$ cat config.mk
export PLATFORM = ihp-sg13g2
export DESIGN_NAME = fetch_sequencer
export DESIGN_NICKNAME = d
export VERILOG_FILES = /design/src/rtl/fetch_pkg.sv /design/src/rtl/fetch_hold_buf.sv /design/src/rtl/fetch_sequencer.sv
export SDC_FILE = /design/constraint.sdc
export NUM_CORES = 1
export LEC_CHECK = 0
export BUFFER_PORTS_ARGS = -buffer_cell sg13g2_buf_2
export CAP_MARGIN = 20
export CORE_MARGIN = 20
export CORE_UTILIZATION = 53
export DETAILED_ROUTE_END_ITERATION = 16
export PLACE_DENSITY = 0.82
export SLEW_MARGIN = 20
export SYNTH_ARGS = -nofsm -noshare
export SYNTH_HDL_FRONTEND = slang
export SYNTH_HIERARCHICAL = 1
export SYNTH_SLANG_ARGS = --single-unit
export TNS_END_PERCENT = 100
$ cat constraint.sdc
create_clock -name clk -period 1.7 [get_ports clk]
set_clock_uncertainty 0.05 [all_clocks]
set_input_delay 0.085 -clock clk [delete_from_list [all_inputs] [get_ports clk]]
set_output_delay 0.085 -clock clk [all_outputs]
set_load 0.005 [all_outputs]
$ cat src/rtl/fetch_pkg.sv
// Shared types and constants for the instruction fetch sequencer.
package fetch_pkg;

  // Fetch control states: issuing a request, waiting for its response,
  // holding a returned word while decode stalls, and draining the
  // response of a request that a redirect has killed.
  typedef enum logic [1:0] {
    S_REQ   = 2'd0,
    S_WAIT  = 2'd1,
    S_HOLD  = 2'd2,
    S_DRAIN = 2'd3
  } fetch_state_t;

  // addi x0,x0,0 -- the canonical RISC-V NOP placed in decode on a bubble.
  localparam logic [31:0] FETCH_NOP_INSTR = 32'h0000_0013;

  // Default program counter after reset.
  localparam logic [31:0] FETCH_RESET_PC  = 32'h0000_0000;

endpackage

$ cat src/rtl/fetch_hold_buf.sv
// One-entry holding register that parks a returned instruction word while
// decode is stalled. 'clear' takes priority over 'load'.
module fetch_hold_buf #(
  parameter int WIDTH = 32
) (
  input  logic             clk,
  input  logic             rst_n,
  input  logic             load,
  input  logic             clear,
  input  logic [WIDTH-1:0] data_in,
  output logic [WIDTH-1:0] data,
  output logic             valid
);

  // Occupancy flag: set on load, dropped on clear.
  always_ff @(posedge clk or negedge rst_n) begin
    if (!rst_n) begin
      valid <= 1'b0;
    end else if (clear) begin
      valid <= 1'b0;
    end else if (load) begin
      valid <= 1'b1;
    end
  end

  // Payload register, written only on load.
  // NOTE: the payload has no reset; 'valid' qualifies it, so resetting the
  // data bits would only add reset fan-out without changing behaviour.
  always_ff @(posedge clk) begin
    if (load) begin
      data <= data_in;
    end
  end

endmodule

$ cat src/rtl/fetch_sequencer.sv
// Instruction fetch sequencer: owns PCF, drives a valid/ready request to
// instruction memory with at most one request outstanding, accepts a
// variable-latency response, applies EX redirects and hazard stall/flush,
// and drives the F/D pipeline registers.
// Optional build macro FETCH_PERF_CNT_EN enables the fetch/discard
// performance counters; without it both counter ports read 0.
module fetch_sequencer
  import fetch_pkg::*;
#(
  parameter int                    WORD_WIDTH = 32,
  parameter logic [WORD_WIDTH-1:0] RESET_PC   = WORD_WIDTH'(FETCH_RESET_PC),
  parameter logic [WORD_WIDTH-1:0] NOP_INSTR  = WORD_WIDTH'(FETCH_NOP_INSTR)
) (
  input  logic                  clk,
  input  logic                  reset,
  input  logic                  stallF,
  input  logic                  flushD,
  input  logic                  PCSrcE,
  input  logic [WORD_WIDTH-1:0] PCTargetE,
  output logic                  imem_req_valid,
  output logic [WORD_WIDTH-1:0] imem_req_addr,
  input  logic                  imem_req_ready,
  input  logic                  imem_rsp_valid,
  input  logic [WORD_WIDTH-1:0] imem_rsp_data,
  output logic [WORD_WIDTH-1:0] instrD,
  output logic [WORD_WIDTH-1:0] PCD,
  output logic [WORD_WIDTH-1:0] PCPlus4D,
  output logic                  validD,
  output logic [31:0]           fetch_count,
  output logic [31:0]           discard_count
);

  fetch_state_t          state_q, state_d;
  logic [WORD_WIDTH-1:0] pcf_q, pcf_d;
  logic                  req_en_q;      // low until the first clock after reset
  logic [WORD_WIDTH-1:0] target_aligned;
  logic [WORD_WIDTH-1:0] pcf_plus4;
  logic [WORD_WIDTH-1:0] word;
  logic                  accept;
  logic                  deliver;       // a word leaves fetch for decode
  logic                  load_fd;       // that word actually lands in F/D
  logic                  discard;       // a response is thrown away
  logic                  hold_load;
  logic                  hold_clear;
  logic [WORD_WIDTH-1:0] hold_data;
  logic                  hold_valid;

  assign target_aligned = PCTargetE & ~WORD_WIDTH'(3);
  assign pcf_plus4      = pcf_q + WORD_WIDTH'(4);
  assign imem_req_valid = req_en_q && (state_q == S_REQ);
  assign imem_req_addr  = pcf_q;
  assign accept         = imem_req_valid & imem_req_ready;
  // A flush squashes the delivered word even though fetch moves past it.
  assign load_fd        = deliver & ~flushD;

  fetch_hold_buf #(
    .WIDTH (WORD_WIDTH)
  ) u_hold_buf (
    .clk     (clk),
    .rst_n   (reset),
    .load    (hold_load),
    .clear   (hold_clear),
    .data_in (imem_rsp_data),
    .data    (hold_data),
    .valid   (hold_valid)
  );

  // Next-state, next-PC and event decode for the fetch FSM.
  // NOTE: every output of this block gets a default first so no path leaves
  // a value unassigned, which would otherwise infer a latch.
  always_comb begin
    state_d    = state_q;
    pcf_d      = pcf_q;
    word       = hold_data;
    deliver    = 1'b0;
    discard    = 1'b0;
    hold_load  = 1'b0;
    hold_clear = 1'b0;
    case (state_q)
      S_REQ: begin
        if (accept) state_d = PCSrcE ? S_DRAIN : S_WAIT;
      end
      S_WAIT: begin
        if (imem_rsp_valid) begin
          if (PCSrcE) begin
            discard = 1'b1;
            state_d = S_REQ;
          end else if (stallF) begin
            hold_load = 1'b1;
            state_d   = S_HOLD;
          end else begin
            deliver = 1'b1;
            word    = imem_rsp_data;
            state_d = S_REQ;
          end
        end else if (PCSrcE) begin
          state_d = S_DRAIN;
        end
      end
      S_HOLD: begin
        if (PCSrcE) begin
          discard    = hold_valid;
          hold_clear = 1'b1;
          state_d    = S_REQ;
        end else if (!stallF) begin
          deliver    = 1'b1;
          hold_clear = 1'b1;
          state_d    = S_REQ;
        end
      end
      S_DRAIN: begin
        // The killed response retires the only outstanding request, so a
        // redirect landing in the same cycle can be requested right away.
        if (imem_rsp_valid) begin
          discard = 1'b1;
          state_d = S_REQ;
        end
      end
      default: state_d = S_REQ;
    endcase
    if (PCSrcE)       pcf_d = target_aligned;
    else if (deliver) pcf_d = pcf_plus4;
  end

  // Fetch state, program counter and request enable.
  // NOTE: sequential state uses non-blocking assignments so every flop
  // samples values from before the edge, independent of statement order.
  always_ff @(posedge clk or negedge reset) begin
    if (!reset) begin
      state_q  <= S_REQ;
      pcf_q    <= RESET_PC;
      req_en_q <= 1'b0;
    end else begin
      state_q  <= state_d;
      pcf_q    <= pcf_d;
      req_en_q <= 1'b1;
    end
  end

  // F/D pipeline registers: flush > stall > load > bubble.
  always_ff @(posedge clk or negedge reset) begin
    if (!reset) begin
      instrD   <= '0;
      PCD      <= '0;
      PCPlus4D <= '0;
      validD   <= 1'b0;
    end else if (flushD) begin
      instrD   <= NOP_INSTR;
      validD   <= 1'b0;
    end else if (stallF) begin
      // hold everything
    end else if (load_fd) begin
      instrD   <= word;
      PCD      <= pcf_q;
      PCPlus4D <= pcf_plus4;
      validD   <= 1'b1;
    end else begin
      instrD   <= NOP_INSTR;
      validD   <= 1'b0;
    end
  end

`ifdef FETCH_PERF_CNT_EN
  logic [31:0] fetch_cnt_q;
  logic [31:0] discard_cnt_q;

  // Performance counters for loaded and discarded words; wrap modulo 2^32.
  always_ff @(posedge clk or negedge reset) begin
    if (!reset) begin
      fetch_cnt_q   <= '0;
      discard_cnt_q <= '0;
    end else begin
      if (load_fd) fetch_cnt_q   <= fetch_cnt_q + 32'd1;
      if (discard) discard_cnt_q <= discard_cnt_q + 32'd1;
    end
  end

  assign fetch_count   = fetch_cnt_q;
  assign discard_count = discard_cnt_q;
`else
  // The discard strobe only feeds the counters, which are absent here.
  logic perf_unused;
  assign perf_unused   = discard;
  assign fetch_count   = '0;
  assign discard_count = '0;
`endif

endmodule

After elaboration in Yosys (flattened, before gate mapping)
Cells that the tools add are included.

Register bits: 164. Latch bits: 0. Memories: 0. Bits of input ports: 71. ROM bits: 0. Memory bits (writable): 0.

Mux-type cells: 29. Multiply operators: 0. Bitwise gates (word level): 4. Shift operators: 0. Divide/modulo/power cells: 0. $lt $le $gt $ge: 0. Equality and inequality tests: 8. Add/sub/neg operators: 1. Reduce and logical (&&, ||, !) cells: 5.

Operator list (number): $mux 32 (8); $add 32x3->32 const B (1); $mux 2 (9); $mux 1 (10); $pmux 2 s4 (1); $ne 3x3->1 const B (2); $eq 2x2->1 const B (2); $ne 2x2->1 const B (2); $reduce_and 4->1 (1); $reduce_and 3->1 (1); $and 1x1->1 (2); $eq 2x1->1 const B (1); $logic_not 2->1 (1); $ne 2x1->1 const B (1); $not 1->1 (2); $pmux 1 s2 (1); $reduce_bool 2->1 (1); $logic_and 1x1->1 (1).

Depth between registers and ports, before layout
Gate-level depths: netlist of run 1.

Word-level depth: 8. Depth in mapped cells: 9.

Modules after synthesis
The synthesis of run 1 kept the hierarchy.

By module, submodules not included: fetch_sequencer (times used 1, area an instance 12293.2 sq um, cells each 681, sequential area each 6172.6 sq um); fetch_hold_buf (times used 1, area an instance 2405.9 sq um, cells each 72, sequential area each 1616.6 sq um).

Worst setup path after synthesis of run 1
OpenSTA, ideal clock, no wires.

Kind: register -> register. Start: register state_q[1]. End: register u_hold_buf.data[0]. Arrival time: 1.204 ns. Setup slack: 0.324 ns. Cell stages (with the launch flop): 10. Setup time: 0.122 ns. Clock period less this slack: 1.376 ns. Cells stage by stage: dfrbpq_1 -> buf_8 -> nand3b_1 -> nor2_1 -> buf_2 -> buf_2 -> and2_1 -> buf_16 -> buf_16 -> mux2_1.

Cells in the longest elaborated chain, start to end: 2.

Ends and longest elaborated chain: start, declared (line fetch_sequencer.sv:33) `fetch_state_t state_q, state_d;`; start signal, assigned (line fetch_sequencer.sv:134) `state_q <= state_d;`; $eq 2x1->1; $mux 1 (line fetch_sequencer.sv:79) `case (state_q)`; net hold_load (line fetch_sequencer.sv:43) `logic hold_load;`; end signal, assigned (line fetch_hold_buf.sv:31) `data <= data_in;`; end, declared (line fetch_hold_buf.sv:11) `output logic [WIDTH-1:0] data,`.

The timed path passes the listed nets, and every way through them passes these cells. A chain may end at the register's enable or synchronous reset.

Worst setup path in the final report of run 1
Start: register state_q[0]. End: register instrD[23].

Cells in the longest elaborated chain, start to end: 6. Elaborated cells between the ends (all ways): 8. Classes of those cells: eq/ne (2); mux (5); bitwise (1).

Ends and longest elaborated chain: $eq 2x2->1 / $eq 2x1->1 (equally long branches); $pmux 1 s2 (line fetch_sequencer.sv:79); $and 1x1->1 (line fetch_sequencer.sv:54) `assign load_fd = deliver & ~flushD;`; $mux 32 * (line fetch_sequencer.sv:152) `end else if (load_fd) begin`; $mux 32 * (line fetch_sequencer.sv:150) `end else if (stallF) begin`; $mux 32 * (line fetch_sequencer.sv:147) `end else if (flushD) begin`; end signal, assigned (line fetch_sequencer.sv:153) `instrD <= word;`; end, declared (line fetch_sequencer.sv:25) `output logic [WORD_WIDTH-1:0] instrD,`.

Every way passes the cells marked *; elsewhere a longest branch is shown, timed or not. The select of a mux whose other input is x is not followed.

==> results.sh, run 1 <==
export IMPL_stdcell_area_mm2=0.0190
export IMPL_timing_final_crit_share=0.922
export IMPL_die_height_um=206
export IMPL_final_slew_violations=0
export IMPL_clock_latency_ns=0.37
export IMPL_placedInstanceArea_mm2=0.0164
export IMPL_cts_htree_levels=5
export IMPL_power_leakage_nw=672
export IMPL_drt_iter0_drc=373
export IMPL_antenna_diode_count=0
export IMPL_cts_tree="built"
export IMPL_hpwl_um=24200
export IMPL_drt_pass1_iterations=4
export IMPL_worstMarginPinSlew_ns=0.422
export IMPL_rsz0062_at_grt="false"
export IMPL_cp_cell_sequence="nand3b_1 -> nor2_1 -> buf_2 -> buf_2 -> buf_1 -> mux2_1 -> a22oi_1 -> inv_1"
export IMPL_max_clock_freq_ghz=0.638
export IMPL_cts_reportedPaths_clkPinSlew_ns=0.03
export IMPL_ios=265
export IMPL_power_density_mw_per_mm2=677
export IMPL_post_route_cells_drive_above_1_share=0.244
export IMPL_max_clock_path_buffers=3
export IMPL_critPathRequiredTime_ns=1.90
export IMPL_max_cap_violations=0
export IMPL_grt_use_total=0.107
export IMPL_layout_core_utilization=0.707
export IMPL_netSwitchingFraction=0.197
export IMPL_worst_hold_path_num_cells=4
export IMPL_slowest_cell_on_the_critical_path="sg13g2_dfrbpq_1"
export IMPL_worst_hold_startpoint="stallF"
export IMPL_critPathMaxFanout=8
export IMPL_grt_util_metal4=0.000317
export IMPL_critical_path_max_stage_delay_ns=0.25
export IMPL_fanout_violations=1
export IMPL_criticalPathCategory="reg -> reg"
export IMPL_rrSetupSlack_ns=0.13
export IMPL_wire_per_inst_um=30.7
export IMPL_route_detailed_drc=0
export IMPL_part_of_the_power_in_the_clock_network=0.315
export IMPL_antenna_left=0
export IMPL_path_common_cell="sg13g2_buf_2"
export IMPL_synthesized_instance_count=749
export IMPL_gr_total_overflow=0
export IMPL_seqPwrFrac=0.533
export IMPL_cp_arrival_ns=1.77
export IMPL_total_internal_power_mw=10.3
export IMPL_antenna_found_initial=0
export IMPL_hold_buffers=69
export IMPL_hold_path_class="in -> reg"
export IMPL_gp_congestion=0.573
export IMPL_grt_util_metal2=0.287
export IMPL_cell_area_after_synthesis_mm2=0.0146
export IMPL_net_switching_power_mw=2.54
export IMPL_route_final_wire_length_um=34600
export IMPL_cts_buffers=49
export IMPL_finalSetupViolations=0
export IMPL_worst_hold_slack_ns=0.0336
export IMPL_final_setup_tns_ns=0
export IMPL_layout_commonest_cell="sg13g2_buf_2"
export IMPL_most_common_layout_cells="202 x sg13g2_buf_2, 158 x sg13g2_dfrbpq_1, 90 x sg13g2_mux2_1"
export IMPL_worstSetupStartpointType="flip-flop"
export IMPL_metal3_usage=0.155
export IMPL_floorplan_die_width_um=206
export IMPL_area_growth_pct=30.1
export IMPL_grt_start_max_net_pins=17
export IMPL_grt_pass1_wl_um=51200
export IMPL_viasPerCell=5.70
export IMPL_ys_warn_count=4
export IMPL_placement_rows=43
export IMPL_route_vias_total=6426
export IMPL_postCtsSetupRepairBufs=0
export IMPL_endpoint_of_the_worst_hold_path="state_q[1]"
export IMPL_ir_drop_worst_vdd_v=0.00617
export IMPL_coreArea_mm2=0.0269
export IMPL_grt_busiest_layer="Metal2"
export IMPL_clk_root_buffer_cell="sg13g2_buf_8"
export IMPL_timing_hold_violations_final=0
export IMPL_critical_path_reg2reg_endpoint="instrD[23]"
export IMPL_placement_io_buffers=192
export IMPL_cell_count_of_the_worst_reg_to_reg_path=8
export IMPL_finalWorstPathRequiredPeriod_ns=1.57
export IMPL_total_power_mw=12.9
export IMPL_failed_checks="max-fanout violations"
export IMPL_worstSetupEndpointType="flip-flop"
export IMPL_synth_area_per_cell_um2=19.5
export IMPL_die_area_mm2=0.0425
export IMPL_max_slew_margin_vs_limit=0.832
export IMPL_fill_cells=1093
export IMPL_outcome="finished with violations"
export IMPL_comb_power_share=0.152
export IMPL_taps=0
export IMPL_post_cts_resize_count=0
export IMPL_final_net_count=1198
export IMPL_vias_in_the_first_global_route=6647
export IMPL_floorplan_initialDensity=0.544
export IMPL_clock_sinks=158
export IMPL_critical_path_reg2reg_startpoint="state_q[0]"
## stage by stage
| stage | setup slack, ns | std cells |
|---|---|---|
| floorplan | 0.324 | 849 |
| global placement | 0.223 | 1007 |
| detailed placement | 0.156 | 1007 |
| CTS | 0.162 | 1127 |
| global route | 0.0238 | 1127 |
| finish | 0.133 | 1127 |
## cell type report
class | instances | area [µm²] | area share
clock inverters | 2 | 10.9 | 0.000572
multi-input cells | 417 | 5090 | 0.267
clock buffers | 49 | 1500 | 0.0791
tie cells | 103 | 748 | 0.0393
repair buffers | 363 | 3750 | 0.197
inverters | 35 | 191 | 0.0100
flip-flops and latches | 158 | 7740 | 0.407
## critical path, delay by kind of cell (launching register included)
kind	cells	cell delay (ns)
buffers and inverters	4	0.53
multiplexers	1	0.22
AND/OR/NAND/NOR	2	0.31
AO/OA/AOI/OAI	1	0.10
flip-flops	1	0.25
## state kept, by name, indices dropped and copies added, names as in the netlist
name / count
PCD: 30
PCPlus4D: 30
imem_req_addr: 30
instrD: 32
req_en_q: 1
state_q: 2
u_hold_buf/data: 32
validD: 1
## routing by layer
metal | vias to the layer above | wire length, µm
Metal3 | 148 | 14100
Metal2 | 3026 | 19700
Metal1 | 3249 | -
Metal5 | - | 39
Metal4 | 3 | 802
## power groups by stage
stage / combinational (mW) / clock [mW] / sequential [mW]
after floorplan: 1.01 / 0 / 6.77
final: 1.96 / 4.06 / 6.87
after global placement: 1.73 / 0 / 6.83
after detailed placement: 1.77 / 0 / 6.87
after global routing: 2.14 / 4.27 / 6.94
after CTS: 1.91 / 4.06 / 6.84
## how the worst max path moves through the flow
stage | from | slack, ns | endpoint
2_1_floorplan | state_q[1] | 0.32 | u_hold_buf/data[0]
3_3_place_gp | imem_req_addr[16] | 0.22 | PCPlus4D[29]
3_5_place_dp | imem_req_addr[16] | 0.16 | PCPlus4D[29]
4_1_cts | imem_req_addr[16] | 0.16 | PCPlus4D[29]
5_1_grt | imem_req_addr[16] | 0.02 | PCPlus4D[29]
6_report | state_q[0] | 0.13 | instrD[23]
Note: power is estimated with default switching activity, not from simulation.
==> inputs of run 2 (changes only) <==
--- a/config.mk
+++ b/config.mk
@@ -11,6 +11,7 @@
 export CORE_UTILIZATION = 53
 export DETAILED_ROUTE_END_ITERATION = 16
 export PLACE_DENSITY = 0.82
+export REMOVE_ABC_BUFFERS = 1
 export SLEW_MARGIN = 20
 export SYNTH_ARGS = -nofsm -noshare
 export SYNTH_HDL_FRONTEND = slang
==> results.sh, run 2 (synthesized netlist as in run 1, its figures left out) <==
export IMPL_worstSetupEndpointType="flip-flop"
export IMPL_gr_total_overflow=0
export IMPL_gp_congestion=0.640
export IMPL_critPathMaxFanout=8
export IMPL_viasPerCell=5.77
export IMPL_placement_io_buffers=192
export IMPL_hold_path_class="in -> reg"
export IMPL_rsz0062_at_grt="false"
export IMPL_max_slew_margin_vs_limit=0.866
export IMPL_route_vias_total=6523
export IMPL_clock_latency_ns=0.37
export IMPL_failed_checks="max-fanout violations"
export IMPL_criticalPathCategory="reg -> reg"
export IMPL_max_clock_path_buffers=3
export IMPL_taps=0
export IMPL_die_area_mm2=0.0425
export IMPL_post_cts_resize_count=0
export IMPL_die_height_um=206
export IMPL_total_power_mw=12.8
export IMPL_grt_use_total=0.106
export IMPL_floorplan_die_width_um=206
export IMPL_antenna_left=0
export IMPL_cts_htree_levels=5
export IMPL_post_route_cells_drive_above_1_share=0.241
export IMPL_placedInstanceArea_mm2=0.0164
export IMPL_max_clock_freq_ghz=0.629
export IMPL_drt_pass1_iterations=5
export IMPL_hpwl_um=25400
export IMPL_area_growth_pct=30.0
export IMPL_antenna_found_initial=0
export IMPL_stdcell_area_mm2=0.0190
export IMPL_cts_buffers=49
export IMPL_floorplan_initialDensity=0.544
export IMPL_cts_reportedPaths_clkPinSlew_ns=0.03
export IMPL_clock_sinks=158
export IMPL_timing_final_crit_share=0.935
export IMPL_grt_start_max_net_pins=17
export IMPL_layout_setup_ws_ns=0.111
export IMPL_worstMarginPinSlew_ns=0.336
export IMPL_dp_slack_ns=0.153
export IMPL_layout_commonest_cell="sg13g2_buf_2"
export IMPL_grt_pass1_wl_um=50500
export IMPL_final_slew_violations=0
export IMPL_vias_in_the_first_global_route=6674
export IMPL_finalSetupViolations=0
export IMPL_coreArea_mm2=0.0269
export IMPL_wire_per_inst_um=30.2
export IMPL_drt_iter0_drc=397
export IMPL_critPathRequiredTime_ns=1.88
export IMPL_power_leakage_nw=661
export IMPL_route_final_wire_length_um=34200
export IMPL_fanout_violations=1
export IMPL_outcome="finished with violations"
export IMPL_timing_hold_violations_final=0
export IMPL_worstSetupStartpointType="flip-flop"
export IMPL_power_density_mw_per_mm2=674
export IMPL_finalWorstPathRequiredPeriod_ns=1.59
export IMPL_placement_rows=43
export IMPL_ios=265
export IMPL_cts_tree="built"
export IMPL_cp_arrival_ns=1.77
export IMPL_clk_root_buffer_cell="sg13g2_buf_8"
export IMPL_reg_top3="instrD x32, u_hold_buf/data x32"
export IMPL_ir_drop_worst_vdd_v=0.00984
export IMPL_max_cap_violations=0
export IMPL_route_detailed_drc=0
export IMPL_final_net_count=1202
export IMPL_antenna_diode_count=0
export IMPL_rrSetupSlack_ns=0.11
export IMPL_most_common_layout_cells="202 x sg13g2_buf_2, 158 x sg13g2_dfrbpq_1, 90 x sg13g2_mux2_1, 90 x sg13g2_buf_1, 75 x sg13g2_nand2_1"
run 2: critical path: stages (launching register included):
cell and delay [ns]:
sg13g2_dfrbpq_1 0.25, sg13g2_and4_1 0.24, sg13g2_nand4_1 0.14, sg13g2_buf_1 0.18
sg13g2_buf_2 0.16, sg13g2_nor4_1 0.19, sg13g2_xnor2_1 0.11, sg13g2_o21ai_1 0.12
run 2: final cells by class:
type | count | area [µm²]
clock buffer | 49 | 1500
clock inverter | 2 | 10.9
fill | 1153 | 7900
inverter | 35 | 191
multi-input combinational | 417 | 5090
sequential | 158 | 7740
tie | 103 | 748
timing repair buffer | 367 | 3730
run 2: worst paths after layout:
kind,from,end,cells past startpoint
worst max-delay path,imem_req_addr[10],PCPlus4D[29],7
worst min-delay path,stallF,state_q[1],4
worst max register to register,imem_req_addr[10],PCPlus4D[29],7
worst min register to register,PCPlus4D[2],PCPlus4D[2],2
max in group asynchronous,reset,PCPlus4D[16],5
min in group asynchronous,reset,imem_req_addr[7],2
run 2: what timing repair did:
action | 4_1_cts | 5_1_grt
hold buffers | 68 | 0
endpoints found under the hold margin | 97 | 0
setup buffers | 0 | 0
run 2: per-layer routing:
layer	share of wire	routed length, µm	track usage	up-vias
Metal1	-	-	-	3259
Metal4	0.034	1180	0.00233	0
Metal2	0.56	19200	0.288	3069
Metal5	0	0	0	-
Metal3	0.40	13800	0.151	195
run 2: through the flow:
| stage | util | TNS (ns) | std cells | hold WS [ns] |
|---|---|---|---|---|
| after floorplan | - | -70.71 | 713 | 0.116 |
| after global placement | 0.609 | 0 | 1011 | 0.197 |
| after detailed placement | 0.609 | 0 | 1012 | 0.202 |
| after CTS | 0.706 | 0 | 1131 | 0.00431 |
| after global routing | 0.706 | 0 | 1131 | 0.0456 |
| final | 0.706 | 0 | 1131 | 0.0150 |
run 2: power breakdown:
group	internal (mW)	switching (mW)	total [mW]
Sequential	6.44	0.390	6.83
Clock	2.79	1.24	4.04
Combinational	1.12	0.834	1.95
